===== src/rtl/matrix_stream_ctrl_if.sv =====
// Byte stream bundle used on both sides of matrix_stream_ctrl.
//   data  : 8-bit payload
//   valid : driven by the master, data is meaningful
//   ready : driven by the slave, it accepts data this cycle
// Handshake: a byte moves on every rising edge where valid && ready are both
// 1. A master holds data and valid steady until that edge. A slave may
// raise or drop ready at any cycle. Neither side waits on the other before
// driving its own signal.
interface matrix_stream_ctrl_if;
  logic [7:0] data;
  logic       valid;
  logic       ready;

  modport master (output data, output valid, input ready);
  modport slave  (input data, input valid, output ready);
endinterface


===== src/rtl/matrix_stream_ctrl.sv =====
// Byte-stream front/back end for a 3x3 matrix_mult (8-bit operands, 18-bit
// results) on an 8-bit pin budget.
// Ports:
//   clk, reset       rising-edge clock, asynchronous active-low reset
//   in_s  (slave)    18 operand bytes: A0..A8 then B0..B8, row-major
//   A0..A8, B0..B8   operands held stable for matrix_mult
//   mm_enable        enable to matrix_mult, high for the whole COMPUTE phase
//   mm_done          completion from matrix_mult; C0..C8 are valid with it
//   C0..C8           18-bit results from matrix_mult
//   out_s (master)   27 result bytes: per Cr, [7:0], [15:8], {6'b0,[17:16]}
//   err              sticky flag, set when mm_done never arrives in time
//   dbg_state        current FSM state (0 LOAD, 1 COMPUTE, 2 SEND)
module matrix_stream_ctrl #(
  parameter int DONE_TIMEOUT = 15
) (
  input  logic                        clk,
  input  logic                        reset,
  matrix_stream_ctrl_if.slave         in_s,
  output logic [7:0]                  A0, A1, A2, A3, A4, A5, A6, A7, A8,
  output logic [7:0]                  B0, B1, B2, B3, B4, B5, B6, B7, B8,
  output logic                        mm_enable,
  input  logic                        mm_done,
  input  logic [17:0]                 C0, C1, C2, C3, C4, C5, C6, C7, C8,
  matrix_stream_ctrl_if.master        out_s,
  output logic                        err,
  output logic [1:0]                  dbg_state
);

  typedef enum logic [1:0] {
    ST_LOAD    = 2'd0,
    ST_COMPUTE = 2'd1,
    ST_SEND    = 2'd2
  } state_t;

  state_t      state_q, state_d;
  logic [4:0]  byte_cnt_q, byte_cnt_d;
  logic [3:0]  wait_cnt_q, wait_cnt_d;
  logic        live_q;
  logic        mm_enable_q, out_valid_q, err_q;
  logic [7:0]  a_q [9];
  logic [7:0]  b_q [9];
  logic [17:0] c_q [9];
  logic [17:0] c_in [9];
  logic        in_fire, out_fire, capture, timeout;
  logic [7:0]  out_byte;

  assign c_in = '{C0, C1, C2, C3, C4, C5, C6, C7, C8};

  // live_q keeps in_ready low while reset is held and until the first edge
  // after release, even though the reset state is already LOAD.
  assign in_s.ready = live_q && (state_q == ST_LOAD);
  assign in_fire    = in_s.valid && in_s.ready;
  assign out_fire   = out_valid_q && out_s.ready;

  always_comb begin
    state_d    = state_q;
    byte_cnt_d = byte_cnt_q;
    wait_cnt_d = wait_cnt_q;
    capture    = 1'b0;
    timeout    = 1'b0;
    unique case (state_q)
      ST_LOAD: begin
        if (in_fire) begin
          if (byte_cnt_q == 5'd17) begin
            byte_cnt_d = '0;
            wait_cnt_d = '0;
            state_d    = ST_COMPUTE;
          end else begin
            byte_cnt_d = byte_cnt_q + 5'd1;
          end
        end
      end
      ST_COMPUTE: begin
        // A done arriving on the timeout cycle still counts as success.
        if (mm_done) begin
          capture    = 1'b1;
          byte_cnt_d = '0;
          state_d    = ST_SEND;
        end else if (wait_cnt_q == 4'(DONE_TIMEOUT - 1)) begin
          timeout    = 1'b1;
          byte_cnt_d = '0;
          state_d    = ST_LOAD;
        end else begin
          wait_cnt_d = wait_cnt_q + 4'd1;
        end
      end
      ST_SEND: begin
        if (out_fire) begin
          if (byte_cnt_q == 5'd26) begin
            byte_cnt_d = '0;
            state_d    = ST_LOAD;
          end else begin
            byte_cnt_d = byte_cnt_q + 5'd1;
          end
        end
      end
      default: begin
        byte_cnt_d = '0;
        state_d    = ST_LOAD;
      end
    endcase
  end

  // Result byte select: index 3r+b picks lane b of Cr from the shadow copy.
  always_comb begin
    out_byte = '0;
    for (int r = 0; r < 9; r++) begin
      if (byte_cnt_q == 5'(3 * r))     out_byte = c_q[r][7:0];
      if (byte_cnt_q == 5'(3 * r + 1)) out_byte = c_q[r][15:8];
      if (byte_cnt_q == 5'(3 * r + 2)) out_byte = {6'b0, c_q[r][17:16]};
    end
  end

  always_ff @(posedge clk or negedge reset) begin
    if (!reset) begin
      state_q     <= ST_LOAD;
      byte_cnt_q  <= '0;
      wait_cnt_q  <= '0;
      live_q      <= 1'b0;
      mm_enable_q <= 1'b0;
      out_valid_q <= 1'b0;
      err_q       <= 1'b0;
      for (int i = 0; i < 9; i++) begin
        a_q[i] <= '0;
        b_q[i] <= '0;
        c_q[i] <= '0;
      end
    end else begin
      state_q     <= state_d;
      byte_cnt_q  <= byte_cnt_d;
      wait_cnt_q  <= wait_cnt_d;
      live_q      <= 1'b1;
      // Registered from next-state so both go high/low on the state edge.
      mm_enable_q <= (state_d == ST_COMPUTE);
      out_valid_q <= (state_d == ST_SEND);
      if (timeout) err_q <= 1'b1;
      if (in_fire) begin
        for (int i = 0; i < 9; i++) begin
          if (byte_cnt_q == 5'(i))     a_q[i] <= in_s.data;
          if (byte_cnt_q == 5'(i + 9)) b_q[i] <= in_s.data;
        end
      end
      if (capture) begin
        for (int i = 0; i < 9; i++) c_q[i] <= c_in[i];
      end
    end
  end

  assign {A0, A1, A2, A3, A4, A5, A6, A7, A8} =
    {a_q[0], a_q[1], a_q[2], a_q[3], a_q[4], a_q[5], a_q[6], a_q[7], a_q[8]};
  assign {B0, B1, B2, B3, B4, B5, B6, B7, B8} =
    {b_q[0], b_q[1], b_q[2], b_q[3], b_q[4], b_q[5], b_q[6], b_q[7], b_q[8]};

  assign mm_enable   = mm_enable_q;
  assign out_s.data  = out_byte;
  assign out_s.valid = out_valid_q;
  assign err         = err_q;
  assign dbg_state   = state_q;

endmodule


===== src/flat_wrapper.sv =====
// flat-port wrapper written by rule: the top's interface ports become plain ports
module matrix_stream_ctrl_flat 
#(
  parameter int DONE_TIMEOUT = 15
)
  (clk, reset, A0, A1, A2, A3, A4, A5, A6, A7, A8, B0, B1, B2, B3, B4, B5, B6, B7, B8, mm_enable, mm_done, C0, C1, C2, C3, C4, C5, C6, C7, C8, err, dbg_state, in_s_data, in_s_valid, in_s_ready, out_s_data, out_s_valid, out_s_ready);
  matrix_stream_ctrl_if in_s_i ();
  matrix_stream_ctrl_if out_s_i ();
  input  logic clk;
  input  logic reset;
  output logic [7:0] A0;
  output logic [7:0] A1;
  output logic [7:0] A2;
  output logic [7:0] A3;
  output logic [7:0] A4;
  output logic [7:0] A5;
  output logic [7:0] A6;
  output logic [7:0] A7;
  output logic [7:0] A8;
  output logic [7:0] B0;
  output logic [7:0] B1;
  output logic [7:0] B2;
  output logic [7:0] B3;
  output logic [7:0] B4;
  output logic [7:0] B5;
  output logic [7:0] B6;
  output logic [7:0] B7;
  output logic [7:0] B8;
  output logic mm_enable;
  input  logic mm_done;
  input  logic [17:0] C0;
  input  logic [17:0] C1;
  input  logic [17:0] C2;
  input  logic [17:0] C3;
  input  logic [17:0] C4;
  input  logic [17:0] C5;
  input  logic [17:0] C6;
  input  logic [17:0] C7;
  input  logic [17:0] C8;
  output logic err;
  output logic [1:0] dbg_state;
  input wire logic [$bits(in_s_i.data)-1:0] in_s_data;
  input wire logic [$bits(in_s_i.valid)-1:0] in_s_valid;
  output wire logic [$bits(in_s_i.ready)-1:0] in_s_ready;
  output wire logic [$bits(out_s_i.data)-1:0] out_s_data;
  output wire logic [$bits(out_s_i.valid)-1:0] out_s_valid;
  input wire logic [$bits(out_s_i.ready)-1:0] out_s_ready;
  assign in_s_i.data = in_s_data;
  assign in_s_i.valid = in_s_valid;
  assign in_s_ready = in_s_i.ready;
  assign out_s_data = out_s_i.data;
  assign out_s_valid = out_s_i.valid;
  assign out_s_i.ready = out_s_ready;
  matrix_stream_ctrl #(.DONE_TIMEOUT(DONE_TIMEOUT)) u_core (.clk(clk), .reset(reset), .in_s(in_s_i), .A0(A0), .A1(A1), .A2(A2), .A3(A3), .A4(A4), .A5(A5), .A6(A6), .A7(A7), .A8(A8), .B0(B0), .B1(B1), .B2(B2), .B3(B3), .B4(B4), .B5(B5), .B6(B6), .B7(B7), .B8(B8), .mm_enable(mm_enable), .mm_done(mm_done), .C0(C0), .C1(C1), .C2(C2), .C3(C3), .C4(C4), .C5(C5), .C6(C6), .C7(C7), .C8(C8), .out_s(out_s_i), .err(err), .dbg_state(dbg_state));
endmodule

===== config.mk =====
export PLATFORM = ihp-sg13g2
export DESIGN_NAME = matrix_stream_ctrl_flat
export DESIGN_NICKNAME = d
export VERILOG_FILES = /design/src/rtl/matrix_stream_ctrl_if.sv /design/src/rtl/matrix_stream_ctrl.sv /design/src/flat_wrapper.sv
export SDC_FILE = /design/constraint.sdc
export NUM_CORES = 1
export LEC_CHECK = 0
export BUFFER_PORTS_ARGS = -buffer_cell sg13g2_buf_1
export CORE_MARGIN = 20
export CORE_UTILIZATION = 55
export CTS_CLUSTER_DIAMETER = 80
export DETAILED_ROUTE_END_ITERATION = 8
export MAX_ROUTING_LAYER = Metal4
export PLACE_DENSITY = 0.83
export SYNTH_ARGS = -nofsm -noshare
export SYNTH_HDL_FRONTEND = slang
export SYNTH_SLANG_ARGS = --single-unit

===== constraint.sdc =====
create_clock -name clk -period 1.39 [get_ports clk]
set_input_delay 0.278 -clock clk [delete_from_list [all_inputs] [get_ports clk]]
set_output_delay 0.278 -clock clk [all_outputs]
set_load 0.02 [all_outputs]

=== Yosys cells after proc, flatten, opt, wreduce, memory -nomap -nowiden ===
Cells that the tools add are included.

* $add $sub $neg: 2
* Multipliers: 0
* Div/mod/pow operators: 0
* Magnitude comparators: 0
* Equality and inequality tests: 37
* Shift-type cells: 0
* Multiplexer cells: 51
* Bitwise gates (word level): 0
* Reduce and logical (&&, ||, !) cells: 26

{| class="wikitable"
|+ Operators with widths
! operator !! number
|-
| $mux 8 || 27
|-
| $eq 5x5->1 const B || 11
|-
| $eq 5x4->1 const B || 8
|-
| $reduce_and 2->1 || 18
|-
| $mux 5 || 6
|-
| $eq 5x3->1 const B || 4
|-
| $mux 4 || 4
|-
| $pmux 5 s3 || 1
|-
| $mux 2 || 6
|-
| $eq 5x2->1 const B || 2
|-
| $pmux 4 s2 || 1
|-
| $ne 2x2->1 const B || 3
|-
| $pmux 2 s3 || 1
|-
| $add 5x1->5 const B || 1
|-
| $eq 5x1->1 const B || 1
|-
| $logic_not 5->1 || 1
|-
| $mux 1 || 5
|-
| $reduce_and 5->1 || 1
|-
| $add 4x1->4 const B || 1
|-
| $eq 2x1->1 const B || 2
|-
| $eq 2x2->1 const B || 2
|-
| $eq 4x4->1 const B || 1
|-
| $ne 2x1->1 const B || 2
|-
| $logic_and 1x1->1 || 3
|-
| other kinds (4) || 4
|}

* Register bits after elaboration: 321
* Bits in latches: 0
* RAM bits: 0
* Bits in read-only memories: 0
* Word-level logic and storage cells: 150
* Memories kept: 0

=== Logic depth before layout (Yosys ltp) ===
Gate-level depths: netlist of run 1.

* Depth after elaboration: 28
* Gate-level depth with buffers: 9

=== Worst setup path after synthesis of run 1 ===
No wires, ideal clock.

* Path type: reg-to-output
* Start: register u_core.byte_cnt_q[1]
* End: output port out_s_data[7]
* Arrival time: 1063 ps
* Data required time: 1112 ps
* Path slack: 49 ps
* Stages on the path, launching flop included: 9
* Path buffers: 4
* Cell sequence: dfrbpq_1 > buf_8 > buf_4 > buf_4 > buf_2 > a21oi_1 > o21ai_1 > a221oi_1 > nand4_1

* Longest elaborated chain between the ends: 28
* Elaborated cells on any way between the ends: 54
* Classes of those cells: eq/ne (26); mux (27); reduce/logical (1)

{| class="wikitable"
|+ Ends and longest elaborated chain
! item !! RTL line !! source
|-
| from (decl) || matrix_stream_ctrl.sv:36 || <nowiki>logic [4:0] byte_cnt_q, byte_cnt_d;</nowiki>
|-
| from (signal assigned) || matrix_stream_ctrl.sv:130 || <nowiki>byte_cnt_q <= byte_cnt_d;</nowiki>
|-
| $logic_not 5->1 || matrix_stream_ctrl.sv:108 || <nowiki>if (byte_cnt_q == 5'(3 * r)) out_byte = c_q[r][7:0];</nowiki>
|-
| $mux 8 || matrix_stream_ctrl.sv:108 ||
|-
| $mux 8 || matrix_stream_ctrl.sv:109 || <nowiki>if (byte_cnt_q == 5'(3 * r + 1)) out_byte = c_q[r][15:8];</nowiki>
|-
| $mux 8 || matrix_stream_ctrl.sv:110 || <nowiki>if (byte_cnt_q == 5'(3 * r + 2)) out_byte = {6'b0, c_q[r][17:16]};</nowiki>
|-
| $mux 8 || matrix_stream_ctrl.sv:108 ||
|-
| $mux 8 || matrix_stream_ctrl.sv:109 ||
|-
| $mux 8 || matrix_stream_ctrl.sv:110 ||
|-
| $mux 8 || matrix_stream_ctrl.sv:108 ||
|-
| [12 not listed] || n/a ||
|-
| $mux 8 || matrix_stream_ctrl.sv:109 ||
|-
| $mux 8 || matrix_stream_ctrl.sv:110 ||
|-
| $mux 8 || matrix_stream_ctrl.sv:108 ||
|-
| $mux 8 || matrix_stream_ctrl.sv:109 ||
|-
| $mux 8 || matrix_stream_ctrl.sv:110 ||
|-
| $mux 8 || matrix_stream_ctrl.sv:108 ||
|-
| $mux 8 || matrix_stream_ctrl.sv:109 ||
|-
| $mux 8 * || matrix_stream_ctrl.sv:110 ||
|-
| to (decl) || flat_wrapper.sv:45 || <nowiki>output wire logic [$bits(out_s_i.data)-1:0] out_s_data;</nowiki>
|}

Mark *: on every way between the ends. The rest lies on a longest branch, timed or not.

=== Final worst setup path of run 1 ===
* Start: register u_core.byte_cnt_q[0]
* End: output port out_s_data[3]

Same word-level chain as after synthesis.

==> impl_results.md, run 1 <==
- Status: finished with violations
- Failing checks: setup timing
- Element type at the critical path end: primary output
- Crit-path most repeated cell: buf_2
- Vias per cell: 6.61
- Max_cap viols: 0
- R2R Setup Slk: -0.05 ns
- Layout cell share with drive strength beyond 1: 14.3%
- Top cells by area, synth: dfrbpq_1, mux2_1, a22oi_1
- Largest net degree at the start of global routing: 9
- Least-Margin Pin Slew: 0.288 ns
- Max Transition Viols Final: 0
- Metal3 Usage GRT: 20.1%
- GR Util All Layers: 17.3%
- Num CTS Buffers: 50
- RSZ-0062 raised after global routing: true
- Slew margin rel.: 88.5%
- GRT Max-Usage Layer: Metal2
- Fin Setup TNS: -5.02 ns
- Max-fanout violation count: 0
- Post-synth top cells: mux2_1, dfrbpq_1, a22oi_1
- Post-CTS Hold Buffers: 0
- Root buf cell: buf_8
- Via count: 10,700
- Worst skew pair latency: 0.33 ns
- Reg clk slew, reported paths: 0.03 ns
- HP Class: primary input to register
- Port Buffers: 332
- CTS tree: done
- Mux cell area share after synthesis: 22.9%
- Routed length per placed instance: 39.8 µm
- Final WS setup: -0.526 ns
- Post-synth top area cell: dfrbpq_1
- Xor/xnor share of the synthesized area: 0%
- H-tree Lvls: 3
- IO Count: 333
- Critical path launch point type: register
- Final min period: 1.92 ns
- Clk buf depth: 3
- Drt first pass iters: 5
- Mean post-synth cell area: 24.6 µm²
- Syn nets: 1,212
- Row cnt: 56
- Syn. warnings: 1
- Critical Path Fanout Max: 5
- ANT nets after route: 0
- Mapped Area: 0.0256 mm²
- Main synth FF type: dfrbpq_1
- Synthesized flop and latch total: 319
- Final Hold Viols: 0
- Fmax: 522 MHz
- Share of Yosys cell area claimed by the top area cell type: 61.2%
- Simple-gate area share of the yosys netlist: 7.62%
- Final Power: 0.0294 W
- CP required: 1.11 ns
- Pwr dens: 904 mW/mm²
- Largest family of logic cells by synthesized area: multiplexers
- Critical path arrival: 1.64 ns
- Kind of critical path: register to primary output
- Clock sinks: 319
- Sequential cell area fraction in the yosys report: 61.2%
- Distinct cells, synth: 38
- Initial antenna violation count: 0
- Area Growth Syn to Fin: 27.1%
- Die area: 0.0653 mm²
- Number of global-route vias before repair: 11,200
- Die height: 256 µm
- First-pass GRT wire length: 91,800 µm
- Gpl congestion: 0.758
- GRT overflow: 0
- CP max-delay cell: dfrbpq_2
- ANT cells: 0
- Core Region: 0.0455 mm²
- DRC errors left: 0
- Gate Count Post-Synth: 1,037
- Peak supply drop: 17.5 mV
- Clock Skews: 0.0151 ns
- HPWL Detailed: 50,300 µm
- Final nets: 1,780
- First DRT Iteration DRCs: 713
- Initial Util: 56.1%
- Grt Metal2 use: 30.1%
- Compound-Gate Fraction of Synth Area: 3.80%
- Final WL: 64,300 µm
- Most frequent cell after synthesis: mux2_1
- # setup viols final: 40
- Crit path cell chain: buf_2, nand2b_2, buf_2, nor2_2, buf_1, a22oi_1, o21ai_1, or4_1, buf_8
- Num tapcells: 0
- Tcrit/Tclk final: 138%
- Metal4 GRT Util: 0.819%
- Largest stage delay, worst path: 0.19 ns
- Die span in x: 256 µm
- Static Leak: 1120 nW
[cell type report]
class | count | area (µm²)
Sequential cell | 319 | 15600
Tie cell | 1 | 7.26
Clock buffer | 59 | 2440
Multi-Input combinational cell | 615 | 8860
Clock inverter | 2 | 12.7
Inverter | 9 | 50.8
Timing Repair Buffer | 609 | 5480
Fill cell | 1757 | 13000
[metal layers]
| metal | wire [µm] | vias up | share of wire (%) |
|---|---|---|---|
| Metal1 | - | 5138 | - |
| Metal2 | 31600 | 5058 | 49 |
| Metal3 | 29200 | 474 | 45 |
| Metal4 | 3560 | 0 | 5.5 |
| Metal5 | 0 | - | 0 |
[stage by stage]
step                std cells  cell area, µm²  setup slack, ns  hold slack, ns  utilization [%]
detailed placement       1531           29300           -0.163           0.276             64.4
finish                   1614           32500           -0.526           0.138             71.4
floorplan                1037           25600           0.0487           0.272                -
global placement         1531           29300           -0.183           0.273             64.4
CTS                      1606           32200           -0.463           0.117             70.8
global route             1614           32500           -0.627          0.0857             71.4
[worst paths after layout]
path                                                    end                              from  cells past startpoint
worst max-delay path                          out_s_data[3]  u_core.byte_cnt_q[0]$_DFFE_PN0P_                      9
worst min-delay path             u_core.c_q[50]$_DFFE_PN0P_                            C6[14]                      2
worst max register to register     u_core.B0[1]$_DFFE_PN0P_  u_core.byte_cnt_q[1]$_DFFE_PN0P_                      9
worst min register to register       u_core.err$_DFFE_PN0P_            u_core.err$_DFFE_PN0P_                      1
max in group asynchronous          u_core.A6[0]$_DFFE_PN0P_                             reset                      3
min in group asynchronous       u_core.c_q[147]$_DFFE_PN0P_                             reset                      2
[what timing repair did]
action                     in CTS  in global routing
pin swaps                      28                 20
setup endpoints to repair      36                115
setup buffers                  15                 10
cloned                          0                  0
gates resized for setup        60                 37
[power breakdown]
group / internal (W) / switching (W) / total (W)
sequential: 0.0146 / 0.000706 / 0.0153
clock: 0.00557 / 0.00274 / 0.00832
combinational: 0.00275 / 0.00299 / 0.00574
total: 0.0229 / 0.00644 / 0.0294
[flip-flops by register name, indices dropped and copies added, names as in the netlist, 4 cells and up]
register           flops
u_core.A0              8
u_core.A1              8
u_core.A2              8
u_core.A3              8
u_core.A4              8
u_core.A5              8
u_core.A6              8
u_core.A7              8
u_core.A8              8
u_core.B0              8
u_core.B1              8
u_core.B2              8
u_core.B3              8
u_core.B4              8
u_core.B5              8
u_core.B6              8
u_core.B7              8
u_core.B8              8
u_core.byte_cnt_q      5
u_core.c_q           162
u_core.wait_cnt_q      4
[worst max-delay path, delay by kind of cell (launching register included)]
kind,cells,cell delay [ns]
simple gates,3,0.49
compound gates,2,0.20
flops,1,0.19
buf+inv,4,0.44
[kinds of logic after synthesis]
group / after synthesis
buf+inv: 102
compound gates: 93
simple gates: 200
mux: 322
other cells: 1
flops: 319
[placed cells by master, fill, tap and decap left out, types with 4 or more instances in the layout]
master	netlist	final
or4_1	4	4
nor2b_1	14	9
buf_1	38	482
nand2b_1	13	11
buf_8	12	56
o21ai_1	27	27
a22oi_1	48	48
or2_1	6	5
nor2_1	20	16
buf_16	1	50
and2_1	17	13
a221oi_1	4	4
dfrbpq_1	319	314
nor4_2	2	4
inv_1	8	9
a21oi_1	9	8
nand2_1	27	27
nor3_2	5	5
dfrbpq_2	0	5
nand2b_2	2	4
buf_4	18	19
nor3_1	7	7
or3_1	5	5
nor2b_2	0	5
a21o_1	4	4
buf_2	24	61
and2_2	1	5
nand3_1	34	34
mux2_1	321	321
nand4_1	21	21
nand3b_1	9	9
nor2_2	5	9
No activity file was read; power rests on OpenSTA's default activity.
==> run 2, diff against run 1 <==
Settings changed: ABC_AREA from default to 1, CORE_UTILIZATION 55 to 54, PLACE_DENSITY 0.83 to 0.81.
==> impl_results.md, run 2 <==
- Layout cell share with drive strength beyond 1: 16.0% (+1.8 points)
- Final min period: 1.89 ns (-0.0305 ns)
- Initial antenna violation count: 0 (unchanged)
- HP Class: primary input to register
- WP buf/inv: 5 (+1)
- Worst skew pair latency: 0.32 ns (about the same)
- # setup viols final: 10 (-75%)
- Critical path arrival: 1.61 ns (-0.03 ns)
- Share of Yosys cell area claimed by the top area cell type: 61.6% (+0.41 points)
- Fmax: 530 MHz (+1.6%)
- Crit path cell chain: buf_8, nand2_2, nor2_2, buf_8, buf_2, buf_2, nand3_1, nand2_1, nor2_1, nand2_1, nor2b_2, nand2_2, buf_8
- HPWL Detailed: 54,300 µm (+7.9%)
- First-pass GRT wire length: 99,500 µm (+8.5%)
- Mapped Area: 0.0254 mm² (-0.67%)
- Syn nets: 1,472 (+21%)
- Largest Register: u_core.c_q
- Synthesized flop and latch total: 319 (unchanged)
- Max Transition Viols Final: 0 (unchanged)
- Final nets: 2,094 (+18%)
- Clock sinks: 319 (unchanged)
- CP max-delay cell: dfrbpq_2
- Core Region: 0.0458 mm² (+0.67%)
- Routed length per placed instance: 36.1 µm (-9.4%)
- Area Growth Syn to Fin: 30.0%
- Kind of critical path: register to primary output
- Final WL: 69,600 µm (+8.2%)
- Largest net degree at the start of global routing: 9 (unchanged)
- Sequential cell area fraction in the yosys report: 61.6% (+0.41 points)
- Leading cell type in the layout, fill and taps excluded: buf_1
- Distinct cells, synth: 26 (-32%)
- Status: finished with violations
- Main synth FF type: dfrbpq_1
- Static Leak: 1080 nW (-3.3%)
- Number of global-route vias before repair: 12,400 (+11%)
- Clock Skews: 0.00793 ns (-0.00717 ns)
- Initial Util: 55.4% (-0.75 points)
- Die span in x: 257 µm (+0.49%)
- Final Hold Viols: 0 (unchanged)
- GRT overflow: 0 (unchanged)
- GR Util All Layers: 18.6% (+1.3 points)
- Most frequent cells in the layout: buf_1, dfrbpq_1, nand2_1
- Die area: 0.0659 mm² (+0.99%)
- Row cnt: 56 (unchanged)
- Port Buffers: 332 (unchanged)
- IO Count: 333 (unchanged)
- Mean post-synth cell area: 19.6 µm² (-21%)
- ANT cells: 0 (unchanged)
- Gate Count Post-Synth: 1,297 (+25%)
- Die height: 257 µm (+0.49%)
- Slew margin rel.: 87.8% (-0.71 points)
- Tcrit/Tclk final: 136% (-2.2 points)
- Max_cap viols: 0 (unchanged)
- CP required: 1.11 ns (about the same)
- Num CTS Buffers: 50 (unchanged)
- Drt first pass iters: 4 (-1)
- Hold Slack: 0.150 ns (+0.0128 ns)
- Largest stage delay, worst path: 0.22 ns (+0.03 ns)
- Most frequent cell after synthesis: dfrbpq_1
- Post-CTS Hold Buffers: 0 (unchanged)
- RSZ-0062 raised after global routing: true
- DRC errors left: 0 (unchanged)
- Gpl congestion: 0.765 (+0.96%)
- H-tree Lvls: 3 (unchanged)
- Vias per cell: 6.41 (-3.1%)
- Peak supply drop: 12.1 mV (-30%)
- Critical Path Fanout Max: 7 (+2)
- Final Power: 0.0238 W (-19%)
- Critical path launch point type: register
- Num tapcells: 0 (unchanged)
- Pwr dens: 721 mW/mm² (-20%)
- Syn. warnings: 1 (unchanged)
- Placed cell count: 1,823 (+19%)
- Top cells by area, synth: dfrbpq_1, mux2_1, nand2_1
- Clk buf depth: 3 (unchanged)
- Max FFs per register: 162 (unchanged)
- Root buf cell: buf_8
- Element type at the critical path end: primary output
- Final cell count without fillers: 1,928 (+19%)
- Delay-heaviest family, CP: simple AND/OR/NAND/NOR gates
- Layout Utilization: 72.0% (+0.63 points)
- Least-Margin Pin Slew: 0.306 ns (+0.0178 ns)
- Crit-path most repeated cell: buf_8
- Failing checks: setup timing
- Via count: 12,400 (+16%)
- ANT nets after route: 0 (unchanged)
- Post-synth top cells: dfrbpq_1, nand2_1, mux2_1
- Reg clk slew, reported paths: 0.03 ns (about the same)
- Post-synth top area cell: dfrbpq_1
- Final WS setup: -0.495 ns (+0.0305 ns)
- CTS tree: done
- First DRT Iteration DRCs: 1,065 (+49%)
- Max-fanout violation count: 0 (unchanged)
-- run 2: logic make-up after synthesis --
group,synth area share (%)
simple gates,17.4
flops,61.6
compound gates,5.93
mux,10.9
buf+inv,4.05
xor+xnor,0.114
other cells,0.0286
-- run 2: routing by layer --
metal	track usage, %	wire length, µm
Metal5	-	0
Metal4	0.722	4340
Metal2	33.4	34900
Metal3	21.0	30400
-- run 2: through the flow --
stage	worst slack, ns	cell area, µm²	setup TNS, ns
2_1_floorplan	0.140	25400	0
3_3_place_gp	-0.102	29600	-0.560
3_5_place_dp	-0.117	29600	-1.07
4_1_cts	-0.333	32600	-2.40
5_1_grt	-0.556	33000	-4.22
6_report	-0.495	33000	-3.10
-- run 2: report_power, final --
group / total [W] / switching (W) / internal, W
logic: 0.00281 / 0.00163 / 0.00118
registers: 0.0127 / 0.0000953 / 0.0126
clock network: 0.00827 / 0.00274 / 0.00552
total: 0.0238 / 0.00446 / 0.0193
-- run 2: final timing paths --
kind / startpoint / end / slack (ns) / cells past startpoint
max: u_core.byte_cnt_q[1]$_DFFE_PN0P_ / out_s_data[0] / -0.50 / 13
min: C8[10] / u_core.c_q[10]$_DFFE_PN0P_ / 0.15 / 2
max reg2reg: u_core.byte_cnt_q[1]$_DFFE_PN0P_ / u_core.A1[7]$_DFFE_PN0P_ / -0.01 / 9
min reg2reg: u_core.err$_DFFE_PN0P_ / u_core.err$_DFFE_PN0P_ / 0.28 / 1
max in group asynchronous: reset / u_core.B3[2]$_DFFE_PN0P_ / 0.62 / 4
min in group asynchronous: reset / u_core.B4[1]$_DFFE_PN0P_ / 0.29 / 1
-- run 2: cell type report --
class / count / area [µm²]
Sequential cell: 319 / 15600
Multi-Input combinational cell: 868 / 8950
Timing Repair Buffer: 641 / 5710
Clock buffer: 58 / 2410
Fill cell: 1885 / 12800
Tie cell: 1 / 7.26
Inverter: 38 / 256
Clock inverter: 3 / 21.8
-- run 2: what timing repair did --
action | in CTS | in global routing
setup buffers | 30 | 16
pin swaps | 42 | 21
gates resized for setup | 86 | 54
endpoints found under the hold margin | 0 | 0
setup endpoints to repair | 31 | 116
-- run 2: worst register-to-register path, delay by kind of cell (launching register included) --
| kind | cells | stage delay (ns) |
|---|---|---|
| AND/OR/NAND/NOR | 3 | 0.43 |
| AO/OA/AOI/OAI | 1 | 0.09 |
| buffers and inverters | 5 | 0.53 |
| flip-flops | 1 | 0.22 |
==> run 3, diff against run 2 <==
Settings changed: CORE_UTILIZATION 54 to 56, CTS_BUF_LIST from default to sg13g2_buf_4, PLACE_DENSITY 0.81 to 0.84.
==> impl_results.md, run 3 (synthesis gave the netlist of run 2 again) <==
- Pwr dens: 604 mW/mm² (-16%)
- R2r endpoint: u_core.A5[6]$_DFFE_PN0P_
- Vias per cell: 6.34 (-1.1%)
- Least-Margin Pin Slew: 0.274 ns (-0.0322 ns)
- Peak supply drop: 7.84 mV (-35%)
- Highest metal used: Metal4
- Leading cell type in the layout, fill and taps excluded: buf_1
- Slew margin rel.: 89.1% (+1.3 points)
- Kind of critical path: register to primary output
- Clock Skews: 0.0310 ns (+0.0231 ns)
- ANT nets after route: 0 (unchanged)
- CP Launch Point: u_core.byte_cnt_q[0]$_DFFE_PN0P_
- Reg clk slew, reported paths: 0.06 ns (+0.03 ns)
- Wire length on Metal4: 4120 µm (-5.0%)
- Failing checks: setup timing
- HPWL Detailed: 53,500 µm (-1.5%)
- Core Region: 0.0442 mm² (-3.5%)
- Final min period: 1.86 ns (-0.0273 ns)
- Die area: 0.0640 mm² (-3.0%)
- Num tapcells: 0 (unchanged)
- Largest Register: u_core.c_q
- Worst Setup EP: out_s_data[4]
- IO Count: 333 (unchanged)
- Port Buffers: 332 (unchanged)
- CP required: 1.11 ns (about the same)
- Row cnt: 55 (-1.8%)
- Fmax: 538 MHz (+1.5%)
- Gpl congestion: 0.781 (+2.1%)
- # setup viols final: 25 (+15)
- Element type at the critical path end: primary output
- Final WL: 67,000 µm (-3.7%)
- Via count: 12,200 (-1.1%)
- GRT overflow: 0 (unchanged)
- Max_cap viols: 0 (unchanged)
- Number of global-route vias before repair: 12,300 (-0.46%)
- First-pass GRT wire length: 97,200 µm (-2.3%)
- Drt first pass iters: 5 (+1)
- Tcrit/Tclk final: 134% (-2.0 points)
- GR Util All Layers: 18.5% (-0.13 points)
- Max Transition Viols Final: 0 (unchanged)
- Cell area after layout: 0.0310 mm² (-6.0%)
- Layout cell share with drive strength beyond 1: 14.3% (-1.7 points)
- Metal2 WL: 33,400 µm (-4.3%)
- R2R depth: 15 (+6)
- Status: finished with violations
- Critical path launch point type: register
- Initial Util: 57.4% (+2.0 points)
- R2R Path Start: u_core.byte_cnt_q[0]$_DFFE_PN0P_
- Routed length per placed instance: 34.8 µm (-3.7%)
- Final Hold Viols: 0 (unchanged)
- Final nets: 2,095 (+0.048%)
- Final Power: 0.0187 W (-21%)
- Clk buf depth: 3 (unchanged)
- Post-Place Cell Area: 0.0294 mm² (-0.60%)
- ANT cells: 0 (unchanged)
- Root buf cell: buf_4
- H-tree Lvls: 3 (unchanged)
- First DRT Iteration DRCs: 1,092 (+2.5%)
- RSZ-0062 raised after global routing: true
- Final WS setup: -0.468 ns (+0.0273 ns)
- Num CTS Buffers: 50 (unchanged)
- Critical path arrival: 1.58 ns (-0.03 ns)
- DRC errors left: 0 (unchanged)
- Critical Path Fanout Max: 5 (-2)
- Die height: 253 µm (-1.5%)
- CTS tree: done
- Largest net degree at the start of global routing: 9 (unchanged)
- Final cell count without fillers: 1,928 (unchanged)
- Layout Utilization: 70.1% (-1.8 points)
- Initial antenna violation count: 0 (unchanged)
- Worst skew pair latency: 0.41 ns (+0.09 ns)
- Most frequent cells in the layout: buf_1, dfrbpq_1, nand2_1
- HP Class: primary input to register
- Clock sinks: 319 (unchanged)
- Static Leak: 1040 nW (-3.8%)
- Max-fanout violation count: 0 (unchanged)
- Fin Setup TNS: -6.91 ns (-3.81 ns)
- Area Growth Syn to Fin: 22.2%
- Max FFs per register: 162 (unchanged)
- Placed cell count: 1,828 (+0.27%)
- Metal3 WL: 29,500 µm (-2.8%)
- R2R Setup Slk: -0.43 ns (-0.42 ns)
- Die span in x: 253 µm (-1.5%)
## run 3: what timing repair did
action | 4_1_cts | 5_1_grt
pin swaps | 21 | 21
hold endpoints to repair | 0 | 0
setup endpoints to repair | 69 | 119
setup buffers | 15 | 26
hold buffers | 0 | 0
resized for setup | 72 | 48
## run 3: final cells by class
| class | count | area [µm²] |
|---|---|---|
| clock buffer | 57 | 827 |
| clock inverter | 3 | 27.2 |
| multi-input combinational | 868 | 8900 |
| fill | 1896 | 13200 |
| inverter | 38 | 256 |
| tie | 1 | 7.26 |
| timing repair buffer | 642 | 5360 |
| sequential | 319 | 15600 |
## run 3: metal layers
metal | vias up | GRT usage (%)
Metal2 | 5835 | 33.1
Metal5 | - | -
Metal4 | 0 | 0.723
Metal3 | 561 | 20.9
Metal1 | 5828 | -
## run 3: worst min-delay path by stage
stage / startpoint / endpoint / slack [ns] / cells after the start
2_1_floorplan: u_core.c_q[105]$_DFFE_PN0P_ / u_core.c_q[105]$_DFFE_PN0P_ / 0.27 / 2
3_3_place_gp: u_core.err$_DFFE_PN0P_ / u_core.err$_DFFE_PN0P_ / 0.28 / 1
3_5_place_dp: u_core.err$_DFFE_PN0P_ / u_core.err$_DFFE_PN0P_ / 0.28 / 1
4_1_cts: C3[11] / u_core.c_q[101]$_DFFE_PN0P_ / 0.05 / 2
5_1_grt: C3[11] / u_core.c_q[101]$_DFFE_PN0P_ / 0.01 / 2
6_report: C3[11] / u_core.c_q[101]$_DFFE_PN0P_ / 0.06 / 2
## run 3: power by group
group	total [W]	internal, W	switching (W)
Clock	0.00358	0.00153	0.00205
Combinational	0.00252	0.000993	0.00153
Sequential	0.0126	0.0125	0.000102
Total	0.0187	0.0150	0.00368
## run 3: per-stage QoR
| step | setup WS, ns | hold WS, ns |
|---|---|---|
| after floorplan | 0.140 | 0.269 |
| after global placement | -0.184 | 0.275 |
| after detailed placement | -0.196 | 0.277 |
| after CTS | -0.417 | 0.0451 |
| after global routing | -0.592 | 0.0106 |
| final | -0.468 | 0.0586 |
## run 3: worst max-delay path, cell delays in order (launching register included)
cell,delay [ns]
dfrbpq_2,0.23
buf_8,0.09
inv_8,0.03
nor3_2,0.21
nand2_1,0.17
nor2b_1,0.09
nor2_1,0.04
nand2_1,0.05
nor2_2,0.06
nand3_1,0.08
buf_2,0.12
